The PDK used here is IHP SG13G2 with a modified .lib file: the timing, capacitance and power values were changed, while the .lef, .gds and wire RC files are unchanged. All results below are for the modified .lib, and differ from what the original PDK gives.

--- src/rtl/four_bit_subtractor_pkg.sv ---
// Shared constants for the subtractor slice of the ALU datapath.
// DATA_WIDTH is the default operand width for the subtractor and its bus.
package four_bit_subtractor_pkg;

  localparam int DATA_WIDTH = 4;

  // Registered result as seen on the bus: borrow above the difference bits.
  typedef struct packed {
    logic                  borrow;
    logic [DATA_WIDTH-1:0] diff;
  } sub_result_t;

endpackage : four_bit_subtractor_pkg

--- src/rtl/four_bit_subtractor_if.sv ---
// Operand/result bus of the subtractor. The master drives X/Y; the slave returns diff/borrow.
// Free-running: no valid/ready. Every rising clk samples X/Y, and the result is presented one edge later.
interface four_bit_subtractor_if
  import four_bit_subtractor_pkg::*;
#(
  parameter int WIDTH = DATA_WIDTH
);

  logic [WIDTH-1:0] X;
  logic [WIDTH-1:0] Y;
  logic [WIDTH-1:0] diff;
  logic             borrow;

  modport master (
    output X,
    output Y,
    input  diff,
    input  borrow
  );

  modport slave (
    input  X,
    input  Y,
    output diff,
    output borrow
  );

endinterface : four_bit_subtractor_if

--- src/rtl/full_subtractor.sv ---
// One-bit full subtractor computing x - y - bin, with borrow-out.
// This cell is purely combinational and is chained LSB to MSB by the top.
module full_subtractor (
  input  logic x,
  input  logic y,
  input  logic bin,
  output logic d,
  output logic bout
);

  assign d    = x ^ y ^ bin;
  // Borrow occurs when y exceeds x, or when the bits tie and a borrow is already pending.
  assign bout = (~x & y) | (~(x ^ y) & bin);

endmodule : full_subtractor

--- src/rtl/four_bit_subtractor.sv ---
// Registered unsigned subtractor: diff = (X - Y) mod 2^WIDTH, borrow = (X < Y).
// A ripple chain of full_subtractor cells feeds one output register with a synchronous reset.
module four_bit_subtractor
  import four_bit_subtractor_pkg::*;
#(
  parameter int WIDTH = DATA_WIDTH
) (
  input  logic                 clk,
  input  logic                 rst_n,
  four_bit_subtractor_if.slave bus
);

  logic [WIDTH:0]   borrow_chain;
  logic [WIDTH-1:0] diff_d;
  logic             borrow_d;
  logic [WIDTH-1:0] diff_q;
  logic             borrow_q;

  assign borrow_chain[0] = 1'b0;

  for (genvar i = 0; i < WIDTH; i++) begin : g_bit
    full_subtractor u_fs (
      .x    (bus.X[i]),
      .y    (bus.Y[i]),
      .bin  (borrow_chain[i]),
      .d    (diff_d[i]),
      .bout (borrow_chain[i+1])
    );
  end

  assign borrow_d = borrow_chain[WIDTH];

  // Reset drops the operands sampled on that edge; results resume on the first edge with rst_n high.
  always_ff @(posedge clk) begin
    if (!rst_n) begin
      diff_q   <= '0;
      borrow_q <= 1'b0;
    end else begin
      diff_q   <= diff_d;
      borrow_q <= borrow_d;
    end
  end

  assign bus.diff   = diff_q;
  assign bus.borrow = borrow_q;

endmodule : four_bit_subtractor

--- src/flat_wrapper.sv ---
// flat-port wrapper written by rule: the top's interface ports become plain ports
module four_bit_subtractor_flat import four_bit_subtractor_pkg::*;
#(
  parameter int WIDTH = DATA_WIDTH
)
  (clk, rst_n, bus_X, bus_Y, bus_diff, bus_borrow);
  four_bit_subtractor_if #(.WIDTH(WIDTH)) bus_i ();
  input  logic clk;
  input  logic rst_n;
  input wire logic [$bits(bus_i.X)-1:0] bus_X;
  input wire logic [$bits(bus_i.Y)-1:0] bus_Y;
  output wire logic [$bits(bus_i.diff)-1:0] bus_diff;
  output wire logic [$bits(bus_i.borrow)-1:0] bus_borrow;
  assign bus_i.X = bus_X;
  assign bus_i.Y = bus_Y;
  assign bus_diff = bus_i.diff;
  assign bus_borrow = bus_i.borrow;
  four_bit_subtractor #(.WIDTH(WIDTH)) u_core (.clk(clk), .rst_n(rst_n), .bus(bus_i));
endmodule
--- config.mk ---
export PLATFORM = ihp-sg13g2
export DESIGN_NAME = four_bit_subtractor_flat
export DESIGN_NICKNAME = d
export VERILOG_FILES = /design/src/rtl/four_bit_subtractor_pkg.sv /design/src/rtl/four_bit_subtractor_if.sv /design/src/rtl/full_subtractor.sv /design/src/rtl/four_bit_subtractor.sv /design/src/flat_wrapper.sv
export SDC_FILE = /design/constraint.sdc
export NUM_CORES = 1
export LEC_CHECK = 0
export ABC_AREA = 1
export BUFFER_PORTS_ARGS = -buffer_cell sg13g2_buf_2
export CAP_MARGIN = 20
export CORE_AREA = 30 30 93 96
export DETAILED_ROUTE_END_ITERATION = 6
export DIE_AREA = 0 0 123 126
export GPL_TIMING_DRIVEN = 0
export LIB_FILES = /design/modified/sg13g2_stdcell_typ_1p20V_25C.lib
export REMOVE_ABC_BUFFERS = 1
export SLEW_MARGIN = 15
export SYNTH_ARGS = -nofsm -noshare
export SYNTH_HDL_FRONTEND = slang
export SYNTH_SLANG_ARGS = --single-unit
--- constraint.sdc ---
create_clock -name clk -period 1.6 [get_ports clk]
set_clock_uncertainty 0.1 [all_clocks]
set_input_delay 0.32 -clock clk [delete_from_list [all_inputs] [get_ports clk]]
set_output_delay 0.32 -clock clk [all_outputs]
set_load 0.1 [all_outputs]
--- ihp-sg13g2_excerpts/config.mk ---
# From ihp-sg13g2/config.mk (excerpt)
# A value set with ?= is a default, which the design's own settings replace.
export DONT_USE_CELLS += \
sg13g2_lgcp_1 \
sg13g2_sighold \
sg13g2_slgcp_1 \
sg13g2_dfrbp_2
export MIN_ROUTING_LAYER    ?= Metal2
export MAX_ROUTING_LAYER    ?= Metal5
--- ihp-sg13g2_excerpts/tech.lef ---
# From ihp-sg13g2/lef/sg13g2_tech.lef (excerpt)
LAYER Metal1
  TYPE ROUTING ;
  DIRECTION HORIZONTAL ;
  PITCH 0.42 ;
  WIDTH 0.16 ;
END Metal1
LAYER Metal2
  TYPE ROUTING ;
  DIRECTION VERTICAL ;
  PITCH 0.48 ;
  WIDTH 0.20 ;
END Metal2
LAYER Metal3
  TYPE ROUTING ;
  DIRECTION HORIZONTAL ;
  PITCH 0.42 ;
  WIDTH 0.20 ;
END Metal3
LAYER Metal4
  TYPE ROUTING ;
  DIRECTION VERTICAL ;
  PITCH 0.48 ;
  WIDTH 0.20 ;
END Metal4
LAYER Metal5
  TYPE ROUTING ;
  DIRECTION HORIZONTAL ;
  PITCH 0.42 ;
  WIDTH 0.20 ;
END Metal5
# From ihp-sg13g2/lef/sg13g2_stdcell.lef (excerpt)
SITE CoreSite
  CLASS CORE ;
  SIZE 0.48 BY 3.78 ;
END CoreSite
--- ihp-sg13g2_excerpts/setRC.tcl ---
# From ihp-sg13g2/setRC.tcl (excerpt)
# kohm/um and pF/um, for estimates until the routed wires are extracted.
set_layer_rc -layer Metal2 -resistance 2.53519E-03 -capacitance 1.69121E-04
set_layer_rc -layer Metal3 -resistance 1.54329E-03 -capacitance 1.82832E-04
set_layer_rc -layer Metal4 -resistance 6.31424E-04 -capacitance 1.66454E-04
set_layer_rc -layer Metal5 -resistance 6.84051E-04 -capacitance 8.57431E-05
set_wire_rc -signal -resistance 2.07259E-03 -capacitance 1.73072E-04
set_wire_rc -clock -resistance 2.48603E-03 -capacitance 1.44812E-04
--- ihp-sg13g2_excerpts/modified/cells.lib ---
/* modified .lib: these are not the original PDK's values */
/* Excerpt of the modified library that the flow read. It holds, for a selection of cell families,
   the type with the most instances after synthesis of run 1. Some cells of the worst setup path
   after synthesis of run 1 are included. Delay tables are given for some arcs of that path, cut to
   the rows and columns near its slews and loads. Further tables are examples, with their first few
   index points only. Everything else is left out. */
/* /design/modified/sg13g2_stdcell_typ_1p20V_25C.lib (modified) */
library (sg13g2_stdcell_typ_1p20V_25C) {
  delay_model : table_lookup;
  capacitive_load_unit (1,pf);
  leakage_power_unit : "1pW";
  time_unit : "1ns";
  voltage_unit : "1V";
  input_threshold_pct_fall : 50;
  input_threshold_pct_rise : 50;
  nom_voltage : 1.2;
  output_threshold_pct_fall : 50;
  output_threshold_pct_rise : 50;
  slew_lower_threshold_pct_fall : 20;
  slew_lower_threshold_pct_rise : 20;
  slew_upper_threshold_pct_fall : 80;
  slew_upper_threshold_pct_rise : 80;
  power_lut_template (POWER_7x7ds1) {
    variable_1 : input_transition_time;
    variable_2 : total_output_net_capacitance;
  }
  lu_table_template (TIMING_DELAY_7x7ds1) {
    variable_1 : input_net_transition;
    variable_2 : total_output_net_capacitance;
  }
  power_lut_template (passive_POWER_7x1ds1) {
    variable_1 : input_transition_time;
  }
  cell (sg13g2_a21oi_2) {
    area : 14.5152;
    cell_leakage_power : 382.34;
    pin (Y) {
      direction : "output";
      function : "!((A1*A2)+B1)";
      timing () {
        related_pin : "A1";
        timing_sense : negative_unate;
        timing_type : combinational;
        cell_rise (TIMING_DELAY_7x7ds1) {
          index_1 ("0.0186, 0.0966, 0.174");
          index_2 ("0.001, 0.0468, 0.078");
          values ( \
            "0.071291, 0.298128, 0.449233", \
            "0.112387, 0.352191, 0.504064", \
            "0.134, 0.397495, 0.551279" \
          );
        }
      }
    }
    pin (A1) {
      direction : "input";
      capacitance : 0.00488295;
    }
    pin (A2) {
      direction : "input";
      capacitance : 0.00510744;
    }
    pin (B1) {
      direction : "input";
      capacitance : 0.00473769;
    }
  }
  cell (sg13g2_dfrbpq_1) {
    area : 48.9888;
    cell_leakage_power : 714.722;
    pin (Q) {
      direction : "output";
      function : "IQ";
      timing () {
        related_pin : "CLK";
        timing_sense : non_unate;
        timing_type : rising_edge;
        cell_rise (TIMING_DELAY_7x7ds1) {
          index_1 ("0.0186, 0.0966");
          index_2 ("0.001, 0.0234");
          values ( \
            "0.256352, 0.363352", \
            "0.317968, 0.425911" \
          );
        }
      }
    }
    pin (CLK) {
      direction : "input";
      capacitance : 0.00254811;
      internal_power () {
        rise_power (passive_POWER_7x1ds1) {
          index_1 ("0.0186, 0.0966");
          values ( \
            "0.0114887, 0.0110869" \
          );
        }
      }
    }
    pin (D) {
      direction : "input";
      capacitance : 0.00130605;
    }
    pin (RESET_B) {
      direction : "input";
      capacitance : 0.00467973;
    }
    ff (IQ,IQN) {
      clear : "RESET_B'";
      clocked_on : "CLK";
      next_state : "D";
    }
  }
  cell (sg13g2_inv_1) {
    area : 5.4432;
    cell_leakage_power : 83.1642;
    pin (Y) {
      direction : "output";
      function : "!(A)";
      timing () {
        related_pin : "A";
        timing_sense : negative_unate;
        timing_type : combinational;
        cell_rise (TIMING_DELAY_7x7ds1) {
          index_1 ("0.0186, 0.0966, 0.174");
          index_2 ("0.001, 0.0234");
          values ( \
            "0.0287906, 0.118856", \
            "0.0557668, 0.178331", \
            "0.069243, 0.225442" \
          );
        }
      }
    }
    pin (A) {
      direction : "input";
      capacitance : 0.00341227;
    }
  }
  cell (sg13g2_nand2_2) {
    area : 10.8864;
    cell_leakage_power : 203.956;
    pin (Y) {
      direction : "output";
      function : "!(A*B)";
      timing () {
        related_pin : "A";
        timing_sense : negative_unate;
        timing_type : combinational;
        cell_rise (TIMING_DELAY_7x7ds1) {
          index_1 ("0.0186, 0.0966");
          index_2 ("0.001, 0.0468");
          values ( \
            "0.0386407, 0.16385", \
            "0.0736569, 0.244475" \
          );
        }
      }
    }
    pin (A) {
      direction : "input";
      capacitance : 0.00670994;
    }
    pin (B) {
      direction : "input";
      capacitance : 0.00685576;
    }
  }
  cell (sg13g2_nor2_1) {
    area : 7.2576;
    pin (Y) {
      direction : "output";
      function : "!(A+B)";
      timing () {
        related_pin : "B";
        timing_sense : negative_unate;
        timing_type : combinational;
        cell_fall (TIMING_DELAY_7x7ds1) {
          index_1 ("0.0186, 0.0966");
          index_2 ("0.001, 0.0234, 0.039");
          values ( \
            "0.0307142, 0.103237, 0.151495", \
            "0.0604751, 0.167693, 0.220067" \
          );
        }
      }
    }
    pin (A) {
      direction : "input";
      capacitance : 0.00316231;
    }
    pin (B) {
      direction : "input";
      capacitance : 0.00303582;
    }
  }
  cell (sg13g2_nor2b_1) {
    area : 9.072;
    cell_leakage_power : 155.007;
    pin (Y) {
      direction : "output";
      function : "!(A+!B_N)";
      timing () {
        related_pin : "A";
        timing_sense : negative_unate;
        timing_type : combinational;
        cell_rise (TIMING_DELAY_7x7ds1) {
          index_1 ("0.0186, 0.0966");
          index_2 ("0.001, 0.0234");
          values ( \
            "0.0494508, 0.235323", \
            "0.0815557, 0.284704" \
          );
        }
      }
      internal_power () {
        related_pin : "B_N";
        rise_power (POWER_7x7ds1) {
          index_1 ("0.0186, 0.0966");
          index_2 ("0.001, 0.0234, 0.039");
          values ( \
            "0.00458413, 0.00475986, 0.00474731", \
            "0.00447946, 0.00470439, 0.00480282" \
          );
        }
      }
    }
    pin (A) {
      direction : "input";
      capacitance : 0.00304042;
    }
    pin (B_N) {
      direction : "input";
      capacitance : 0.00235657;
    }
  }
  cell (sg13g2_nor2b_2) {
    area : 12.7008;
    pin (Y) {
      direction : "output";
      function : "!(A+!B_N)";
      timing () {
        related_pin : "A";
        timing_sense : negative_unate;
        timing_type : combinational;
        cell_rise (TIMING_DELAY_7x7ds1) {
          index_1 ("0.0186, 0.0966");
          index_2 ("0.001, 0.0468, 0.078");
          values ( \
            "0.0430107, 0.233685, 0.359929", \
            "0.0718274, 0.28314, 0.40958" \
          );
        }
        cell_fall (TIMING_DELAY_7x7ds1) {
          index_1 ("0.0186, 0.0966, 0.174");
          index_2 ("0.001, 0.0468, 0.078");
          values ( \
            "0.0280731, 0.106697, 0.157207", \
            "0.0550137, 0.171377, 0.225996", \
            "0.0691898, 0.220017, 0.283847" \
          );
        }
      }
      timing () {
        related_pin : "B_N";
        timing_sense : positive_unate;
        timing_type : combinational;
        cell_rise (TIMING_DELAY_7x7ds1) {
          index_1 ("0.0966, 0.174, 0.3294");
          index_2 ("0.001, 0.0468, 0.078");
          values ( \
            "0.163218, 0.352978, 0.479094", \
            "0.198562, 0.389432, 0.5155", \
            "0.250454, 0.443563, 0.569684" \
          );
        }
      }
    }
    pin (A) {
      direction : "input";
      capacitance : 0.00589852;
    }
    pin (B_N) {
      direction : "input";
      capacitance : 0.00278769;
    }
  }
  cell (sg13g2_tiehi) {
    area : 7.2576;
    cell_leakage_power : 66.776;
    pin (L_HI) {
      direction : "output";
      function : "1";
    }
  }
  cell (sg13g2_xnor2_1) {
    area : 14.5152;
    cell_leakage_power : 171.395;
    pin (Y) {
      direction : "output";
      function : "!(A^B)";
      timing () {
        related_pin : "A";
        timing_sense : non_unate;
        timing_type : combinational;
        cell_rise (TIMING_DELAY_7x7ds1) {
          index_1 ("0.0186, 0.0966, 0.174");
          index_2 ("0.001, 0.0234");
          values ( \
            "0.0935613, 0.320634", \
            "0.140933, 0.375963", \
            "0.170361, 0.423751" \
          );
        }
      }
      internal_power () {
        related_pin : "B";
        rise_power (POWER_7x7ds1) {
          index_1 ("0.0186, 0.0966");
          index_2 ("0.001, 0.0234");
          values ( \
            "0.0120115, 0.0119616", \
            "0.0115024, 0.0117404" \
          );
        }
      }
    }
    pin (A) {
      direction : "input";
      capacitance : 0.00635262;
    }
    pin (B) {
      direction : "input";
      capacitance : 0.00574979;
    }
  }
}
# results with the modified .lib
# Cells and area after synthesis of run 1, for the excerpt's cell types
synth_cells_by_type:
  columns: ["cell_type", "count", "total_area_um2"]
  rows:
  - ["dfrbpq_1", 5, 244.9]
  - ["nor2b_1", 5, 45.4]
  - ["nor2_1", 5, 36.3]
  - ["xnor2_1", 4, 58.1]
  - ["inv_1", 4, 21.8]
  - ["nor2b_2", 3, 38.1]
  - ["a21oi_2", 1, 14.5]
  - ["nand2_2", 1, 10.9]
  - ["tiehi", 1, 7.3]
  - ["other types (5)", 5, 43.5]
  - ["all cells", 34, 520.7]

# Worst setup path after synthesis of run 1, arc by arc
# Ideal clock, no wire load.
synth_launch:
  path_kind: "input-to-reg"
  port_arrival_ns: 0.3200
synth_path_arcs:
  columns: ["cell_type", "arc", "edges", "input_slew_ns", "fanout", "output_load_pF", "cell_delay_ns", "out_arrival_ns"]
  rows:
  - ["xnor2_1", "A to Y", "fall to rise", 0.0000, 2, 0.0092, 0.1649, 0.4849]
  - ["nor2b_2", "B_N to Y", "rise to rise", 0.1792, 2, 0.0092, 0.2343, 0.7192]
  - ["nor2b_2", "A to Y", "rise to fall", 0.0964, 1, 0.0057, 0.0670, 0.7862]
  - ["nor2b_2", "A to Y", "fall to rise", 0.0436, 2, 0.0062, 0.0748, 0.8610]
  - ["nor2_1", "B to Y", "rise to fall", 0.0674, 1, 0.0030, 0.0576, 0.9186]
  - ["nor2b_1", "A to Y", "fall to rise", 0.0553, 1, 0.0013, 0.0671, 0.9857]
synth_path_end:
  arrival_time_ns: 0.9857
  required_time_ns: 1.2928
  path_slack_ns: 0.3071

# results with the modified .lib
==> results of run 1 <==
-- registers in the layout, indices dropped and copies added, names as in the netlist --
register           flops
u_core.bus.borrow      1
u_core.bus.diff        4
-- cell type report --
cell class              instances  area (sq um)  share of cell area [%]
clock buffers                   4          36.3                    5.09
inverters                       5          29.0                    4.07
multi-input cells              23           240                    33.6
flip-flops and latches          5           245                    34.4
tie cells                       5          36.3                    5.09
repair buffers                 14           127                    17.8
-- stage by stage --
step / worst slack (ns) / hold slack (ns) / total power [uW] / area (sq um)
after detailed placement: 0.106 / 0.460 / 285 / 677
after floorplan: 0.307 / 0.359 / 260 / 550
after global routing: 0.226 / 0.288 / 382 / 713
final: 0.286 / 0.289 / 370 / 713
after CTS: 0.275 / 0.290 / 374 / 713
after global placement: 0.152 / 0.455 / 283 / 677
-- power by group through the flow --
stage                     clock, uW  sequential [uW]  combinational, uW
after floorplan                   0              230               30.1
after global placement            0              192               91.0
after detailed placement          0              192               92.3
after CTS                      91.0              190               92.4
after global routing           94.7              191               96.7
final                          88.6              190               91.0
-- layer usage --
metal / track usage (%) / share of wire (%)
Metal4: 0 / 0
Metal2: 2.69 / 50
Metal5: 0 / 0
Metal3: 1.98 / 50
-- worst paths after layout --
kind                  slack [ns]                            end  cells past startpoint
worst max-delay path        0.29  u_core.bus.diff[3]$_SDFF_PN0_                      7
worst min-delay path        0.29  u_core.bus.diff[3]$_SDFF_PN0_                      2
-- cells by family (layout without fill, tap and decap cells) --
kind of cell | after synthesis | in the layout
AOI/OAI and AO/OA | 2 | 2
xor gates and xnor gates | 4 | 4
buffers and inverters | 5 | 23
DFF | 5 | 5
other | 1 | 5
and+or+nand+nor | 17 | 17
-- worst max-delay path, stage by stage --
cell and delay [ns]:
buf_2 0.07, xnor2_1 0.22, nor2b_2 0.25, nor2b_2 0.07, nor2b_2 0.08, nor2_1 0.06
nor2b_1 0.08
-- cells in the final DEF (no fill, tap or decap), drive strengths merged --
| master | instances |
|---|---|
| nand2 | 2 |
| inv | 5 |
| nor3 | 1 |
| nor2b | 8 |
| buf | 18 |
| xnor2 | 4 |
| nor2 | 6 |
| dfrbpq | 5 |
| a21oi | 2 |
| tiehi | 5 |
-- synthesized netlist by cell type (all sizes together) --
cell    count
nor2b       8
nor2        6
dfrbpq      5
inv         5
xnor2       4
a21oi       2
nand2       2
nor3        1
tiehi       1
==> run_results.csv, run 1 <==
group,metric,value,unit
run_status,outcome,"finished, final reports clean",
job,drv_cap,0,
power,clkPwrFrac,23.9,%
critical_path,worst_setup_path_end_kind,"register",
die,die_y,126,um
drt,drt-metal2-wl,577,um
layout,area_delta_synth_final,36.9,%
die,dieArea,15500,sq um
global_routing,grt-ovfl-total,0,
global_routing,grt_max_degree,4,
die,num_tap_cells,0,
critical_path,startpoint_type,"input port",
sta,max_freq,761,MHz
critical_path,worstSetupPathType,"in -> reg",
power,leakage,0.237,uW
global_routing,track_usage,1.15,%
clock_tree,cts_root_buf,"buf_2",
layout,nets,67,
drt,via_per_inst,4.14,
clock_tree,cts_htree_levels,1,
global_routing,grt_pass1_vias,261,
sta,hold_viol,0,
sta,fin_tns_setup,0,ns
yosys,synthTopCellsByArea,"dfrbpq_1, xnor2_1, nor2b_1",
drt,ant_nets,0,
clock_tree,cts.clk_slew.worst_paths,0.04,ns
power,ir_drop,1.29,mV
power,netSwitchingPower,89.1,uW
global_routing,antenna_found_initial,0,
sta,rsz0062_at_grt,"no",
clock_tree,cts_setup_buffers,0,
die,io_pins,15,
clock_tree,cts_buffers,3,
placed_design,placedCellCount,52,
yosys,synth_comb_area_leader,"simple AND/OR/NAND/NOR gates",
layout,drive_above_1_share,44.6,%
layout,instances_no_fill,56,
die,die_w,123,um
yosys,synthMuxAreaShare,0,%
yosys,synth_cell_types,14,
global_routing,grt_pass1_wl,1660,um
drt,drcViolationCount,0,
sta,fin_crit,1.31,ns
placed_design,portBuffers,14,
drt,wl_per_cell,20.5,um
power,p_int,281,uW
yosys,yosys.area_share.simple,30.3,%
clock_tree,clock_sinks,5,
sta,max_slew_margin,90.6,%
sta,finalSetupViolations,0,
power,p_comb_share,24.6,%
placed_design,post-dp-hpwl,1050,um
critical_path,cp-startpoint,"bus_X[2]",
power,swShare,24.1,%
sta,finalMaxSlewViolations,0,
yosys,syn_area,521,sq um
die,initial_core_util,13.0,%
critical_path,cp.arrival,1.16,ns
drt,wl_metal4,0,um
yosys,yosysSeqAreaShare,47.0,%
yosys,ys.warnings.count,1,
sta,period_share,82.1,%
sta,worst_pin_slew,0.237,ns
yosys,synthCells,34,
yosys,synth.top_cell.area_share,47.0,%
placed_design,gp_congestion,0.520,
hold_path,hold_path.class,"in -> reg",
hold_path,min-delay-start,"rst_n",
sta,drv_fanout,0,
power,p_per_area,519,nW/um^2
yosys,syn_avg_cell_area,15.3,sq um
critical_path,crit_required,1.45,ns
clock_tree,cts_buffer_depth,2,
drt,dr.pass1.iters,2,
drt,wirelength,1150,um
drt,dr.first_iter.drc_count,6,
layout,fillers,308,
clock_tree,cts_tree,"built",
drt,vias,232,
drt,wl_metal3,568,um
clock_tree,cts_hold_buffers,0,
yosys,synth_compound_area_share,4.53,%
critical_path,path_max_fanout,2,
layout,diodes,0,
yosys,synth-seq-cells,5,
die,core_area,4010,sq um
clock_tree,cts.repair.resized,0,
yosys,synth_top_area_cell,"dfrbpq_1",
die,rows,17,
layout,fin_util,17.8,%
power,p_seq_share,51.5,%
yosys,synth_xor_area_share,11.1,%
Note: power is estimated with default switching activity, not from simulation.
==> run 2, diff against run 1 <==
ABC_AREA = 0   (was 1)
clock period = 1.3 ns   (was 1.6 ns; I/O delays follow)
# results with the modified .lib
==> run 2 against run 1 <==
  * Non-clock buffer count unchanged
  * Combinational power increased by 21%
  * Hold slack got worse by 0.063 ns
  * Total power increased by 23%
  * Synthesized area increased by 1.0%
  * Setup slack got worse by 0.19 ns
  * Utilization increased by 0.14 points
  * Final cell count decreased by 1.8%
  * Wire length increased by 0.79%
  * Via count increased by 3.9%
  * Clock power increased by 24%
  * Largest power group unchanged
==> run_results.csv, run 2 <==
group,metric,value,unit
run_status,outcome,"finished, final reports clean",
yosys,synthTopCellsByArea,"dfrbpq_1, xnor2_1, nand2b_1",
drt,wl_metal3,570,um
critical_path,worstSetupPathType,"in -> reg",
drt,top_layer_used,"Metal3",
global_routing,antenna_found_initial,0,
yosys,synth.top_cell.area_share,46.6,%
sta,max_slew_margin,90.6,%
drt,drt-metal2-wl,584,um
yosys,synthMuxAreaShare,0,%
yosys,synth_compound_area_share,7.93,%
yosys,yosys.area_share.simple,34.8,%
drt,wl_per_cell,21.0,um
power,ir_drop,0.733,mV
critical_path,crit_chain,"buf_2 > nor2b_2 > or3_2 > and3_1 > nor3_1",
hold_path,min_to,"u_core.bus.diff[1]$_SDFF_PN0_",
drt,via_per_inst,4.38,
layout,nets,66,
yosys,yosysSeqAreaShare,46.6,%
global_routing,grt_max_degree,4,
layout,drive_above_1_share,40.0,%
sta,rsz0062_at_grt,"no",
yosys,syn_avg_cell_area,15.9,sq um
clock_tree,cts_setup_buffers,0,
critical_path,crit_required,1.12,ns
yosys,synth-seq-cells,5,
yosys,synth_flop_cell,"dfrbpq_1",
sta,finalSetupViolations,0,
drt,dr.first_iter.drc_count,1,
sta,fin_tns_setup,0,ns
die,initial_core_util,13.1,%
clock_tree,cts_tree,"built",
die,core_area,4010,sq um
clock_tree,cts_htree_levels,1,
hold_path,min-delay-start,"rst_n",
layout,layout_common_cells,"buf_2, dfrbpq_1, tiehi",
global_routing,track_usage,1.06,%
drt,vias,241,
sta,finalMaxSlewViolations,0,
yosys,synth_top_area_cell,"dfrbpq_1",
clock_tree,cts_buffers,3,
job,drv_cap,0,
sta,max_freq,833,MHz
global_routing,grt_pass1_vias,250,
clock_tree,cts_buffer_depth,2,
die,rows,17,
die,dieArea,15500,sq um
yosys,synth_comb_area_leader,"simple AND/OR/NAND/NOR gates",
power,p_per_area,632,nW/um^2
sta,hold_viol,0,
critical_path,worst_setup_path_end_kind,"register",
hold_path,min_path_cells,2,
drt,dr.pass1.iters,2,
drt,ant_nets,0,
layout,layout_commonest_cell,"buf_2",
power,total_power,454,uW
yosys,yosysMostFrequentCell,"dfrbpq_1",
placed_design,portBuffers,14,
hold_path,hold_path.class,"in -> reg",
critical_path,path_max_fanout,3,
sta,drv_fanout,0,
clock_tree,clock_sinks,5,
sta,period_share,92.3,%
die,num_tap_cells,0,
yosys,ys_top_cells_by_count,"dfrbpq_1, nand2b_1, nor2b_1, xnor2_1",
yosys,synthCells,33,
clock_tree,cts_root_buf,"buf_2",
placed_design,gp_congestion,0.506,
clock_tree,cts.repair.resized,0,
layout,area_delta_synth_final,36.6,%
drt,drcViolationCount,0,
critical_path,startpoint_type,"input port",
drt,wirelength,1160,um
clock_tree,cts.clk_slew.worst_paths,0.04,ns
yosys,syn_area,526,sq um
sta,fin_crit,1.20,ns
yosys,ys.warnings.count,1,
clock_tree,cts_hold_buffers,0,
sta,worst_pin_slew,0.237,ns
layout,diodes,0,
yosys,synth_cell_types,18,
die,die_y,126,um
layout,largest_reg_flops,4,
critical_path,critical-path-slowest-cell,"or3_2",
die,io_pins,15,
yosys,synth_xor_area_share,8.28,%
critical_path,cp_slowest_stage_delay,0.32,ns
die,die_w,123,um
power,leakage,0.238,uW
drt,wl_metal4,0,um
global_routing,grt_pass1_wl,1560,um
global_routing,grt-ovfl-total,0,
critical_path,cp.arrival,1.03,ns
## run 2: logic make-up after synthesis
kind of cell           after synthesis
buffers and inverters                1
XOR/XNOR                             3
AND/OR/NAND/NOR                     19
AO/OA/AOI/OAI                        4
other                                1
flip-flops                           5
## run 2: final cells by class
| class | instances | area [sq um] |
|---|---|---|
| fill | 307 | 3290 |
| multi-input combinational | 26 | 269 |
| sequential | 5 | 245 |
| timing repair buffer | 14 | 127 |
| clock buffer | 4 | 36.3 |
| tie | 5 | 36.3 |
| inverter | 1 | 5.44 |
## run 2: worst max-delay path, delay by kind of cell
kind / cells / cell delay, ns
and+or+nand+nor: 4 / 0.69
buffers and inverters: 1 / 0.07
## run 2: through the flow
stage | cells | util (%) | hold WS, ns | cell area [sq um] | worst slack [ns]
finish | 55 | 17.9 | 0.227 | 719 | 0.0996
global route | 55 | 17.9 | 0.209 | 719 | 0.00720
CTS | 55 | 17.9 | 0.223 | 719 | 0.0588
detailed placement | 51 | 17.0 | 0.395 | 682 | -0.101
global placement | 51 | 17.0 | 0.395 | 682 | -0.0844
floorplan | 37 | - | 0.298 | 555 | 0.0632
## run 2: layer usage
| layer | GRT usage (%) | vias to the layer above |
|---|---|---|
| Metal5 | 0 | - |
| Metal4 | 0 | 0 |
| Metal3 | 1.91 | 0 |
| Metal2 | 2.39 | 91 |
| Metal1 | - | 150 |
## run 2: how the worst max path moves through the flow
stage / start / end
finish: bus_Y[1] / u_core.bus.diff[3]$_SDFF_PN0_
global route: bus_X[2] / u_core.bus.borrow$_SDFF_PN0_
CTS: bus_Y[0] / u_core.bus.borrow$_SDFF_PN0_
detailed placement: bus_Y[0] / u_core.bus.borrow$_SDFF_PN0_
global placement: bus_Y[0] / u_core.bus.borrow$_SDFF_PN0_
floorplan: bus_Y[0] / u_core.bus.diff[3]$_SDFF_PN0_
## run 2: power by group
group	switching (uW)	internal, uW
registers	1.59	232
clock network	37.1	72.9
logic	69.4	40.6
==> run 3, diff against run 2 <==
RECOVER_POWER = 25   (was unset)
# results with the modified .lib
==> run 3 against run 2 <==
  * Critical path depth did not move
  * Wire length grew 0.35%
  * Design area decreased by 0.50%
  * Largest cell class unchanged
  * Hold slack is essentially flat
  * Sequential power hardly changed
  * Fmax about the same
  * Setup slack got worse by 0.0011 ns
  * Sequential share of layout area up 0.17 points
  * Critical path type unchanged
==> run_results.csv, run 3 (same netlist as run 2, synthesis figures left out) <==
group,metric,value,unit
die,dieArea,15500,sq um
clock_tree,cts_tree,"built",
sta,rsz0062_at_grt,"no",
clock_tree,cts_htree_levels,1,
clock_tree,cts_root_buf,"buf_2",
layout,largest_reg_flops,4,
critical_path,critical-path-slowest-cell,"or3_2",
die,initial_core_util,13.1,%
power,leakage,0.238,uW
hold_path,hold_path.class,"in -> reg",
global_routing,track_usage,1.06,%
layout,layout_commonest_cell,"buf_2",
critical_path,worst-path-buf-inv,1,
global_routing,grt-ovfl-total,0,
critical_path,cp.arrival,1.03,ns
die,die_w,123,um
sta,max_slew_margin,81.8,%
critical_path,crit_family,"simple AND/OR/NAND/NOR gates",
die,core_area,4010,sq um
clock_tree,cts.clk_slew.worst_paths,0.04,ns
placed_design,preCtsSetupSlack,-0.101,ns
drt,drcViolationCount,0,
die,io_pins,15,
layout,area_delta_synth_final,35.9,%
sta,drv_fanout,0,
sta,hold_viol,0,
drt,wl_per_cell,21.1,um
power,ir_drop,0.732,mV
critical_path,cp_slowest_stage_delay,0.32,ns
layout,seq_area,245,sq um
clock_tree,cts.repair.resized,0,
power,p_per_area,633,nW/um^2
layout,fillers,309,
placed_design,gp_congestion,0.506,
sta,worst_pin_slew,0.457,ns
sta,period_share,92.4,%
sta,finalSetupViolations,0,
die,num_tap_cells,0,
clock_tree,cts_buffer_depth,2,
drt,vias,244,
global_routing,grt_pass1_vias,250,
placed_design,dpl_cell_area,682,sq um
placed_design,portBuffers,14,
global_routing,metal4_usage,0,%
sta,fin_crit,1.20,ns
critical_path,startpoint_type,"input port",
sta,setup_ws,0.0984,ns
global_routing,antenna_found_initial,0,
layout,layout_common_cells,"buf_2, dfrbpq_1, tiehi",
run_status,outcome,"finished, final reports clean",
global_routing,grt_max_degree,4,
layout,diodes,0,
power,total_power,453,uW
clock_tree,cts_setup_buffers,0,
critical_path,crit_required,1.12,ns
drt,dr.pass1.iters,1,
critical_path,path_max_fanout,3,
drt,via_per_inst,4.44,
clock_tree,cts_buffers,3,
drt,wirelength,1160,um
sta,fin_tns_setup,0,ns
global_routing,use_metal2,2.39,%
sta,finalMaxSlewViolations,0,
drt,ant_nets,0,
layout,fin_area,715,sq um
sta,max_freq,832,MHz
global_routing,grt_most_used_layer,"Metal2",
job,drv_cap,0,
critical_path,crit_chain,"buf_2 > nor2b_2 > or3_2 > and3_1 > nor3_1",
clock_tree,clock_sinks,5,
layout,multi_input_area,269,sq um
global_routing,metal3_usage,1.91,%
sta,holdWs,0.227,ns
die,rows,17,
global_routing,grt_pass1_wl,1560,um
layout,drive_above_1_share,36.4,%
critical_path,worstSetupPathType,"in -> reg",
die,die_y,126,um
drt,dr.first_iter.drc_count,0,
critical_path,worst_setup_path_end_kind,"register",
layout,nets,66,
==> run 3: stage by stage <==
stage | cells | utilization [%]
2_1_floorplan | 37 | -
3_3_place_gp | 51 | 17.0
3_5_place_dp | 51 | 17.0
4_1_cts | 55 | 17.9
5_1_grt | 55 | 17.8
6_report | 55 | 17.8
==> run 3: what timing repair did <==
item	4_1_cts	5_1_grt
endpoints found under the setup margin	0	1
hold buffers	0	0
hold endpoints to repair	0	0
==> run 3: area by class of cell <==
class,instances,share of cell area [%]
clock buffers,4,5.08
multi-input cells,26,37.6
inverters,1,0.761
repair buffers,14,17.3
flip-flops and latches,5,34.3
tie cells,5,5.08
==> run 3: power by group <==
group | switching, uW | total [uW] | internal (uW)
logic | 69.4 | 109 | 39.3
registers | 1.51 | 234 | 232
clock network | 37.1 | 110 | 72.9
total | 108 | 453 | 344
==> run 3: final timing paths <==
path | startpoint | to | cells after the start
max | bus_Y[1] | u_core.bus.diff[3]$_SDFF_PN0_ | 5
min | rst_n | u_core.bus.diff[1]$_SDFF_PN0_ | 2
==> run 3: layer usage <==
metal / vias to the layer above / wire, um
Metal1: 149 / -
Metal2: 95 / 581
Metal3: 0 / 577
Metal4: 0 / 0
Metal5: - / 0
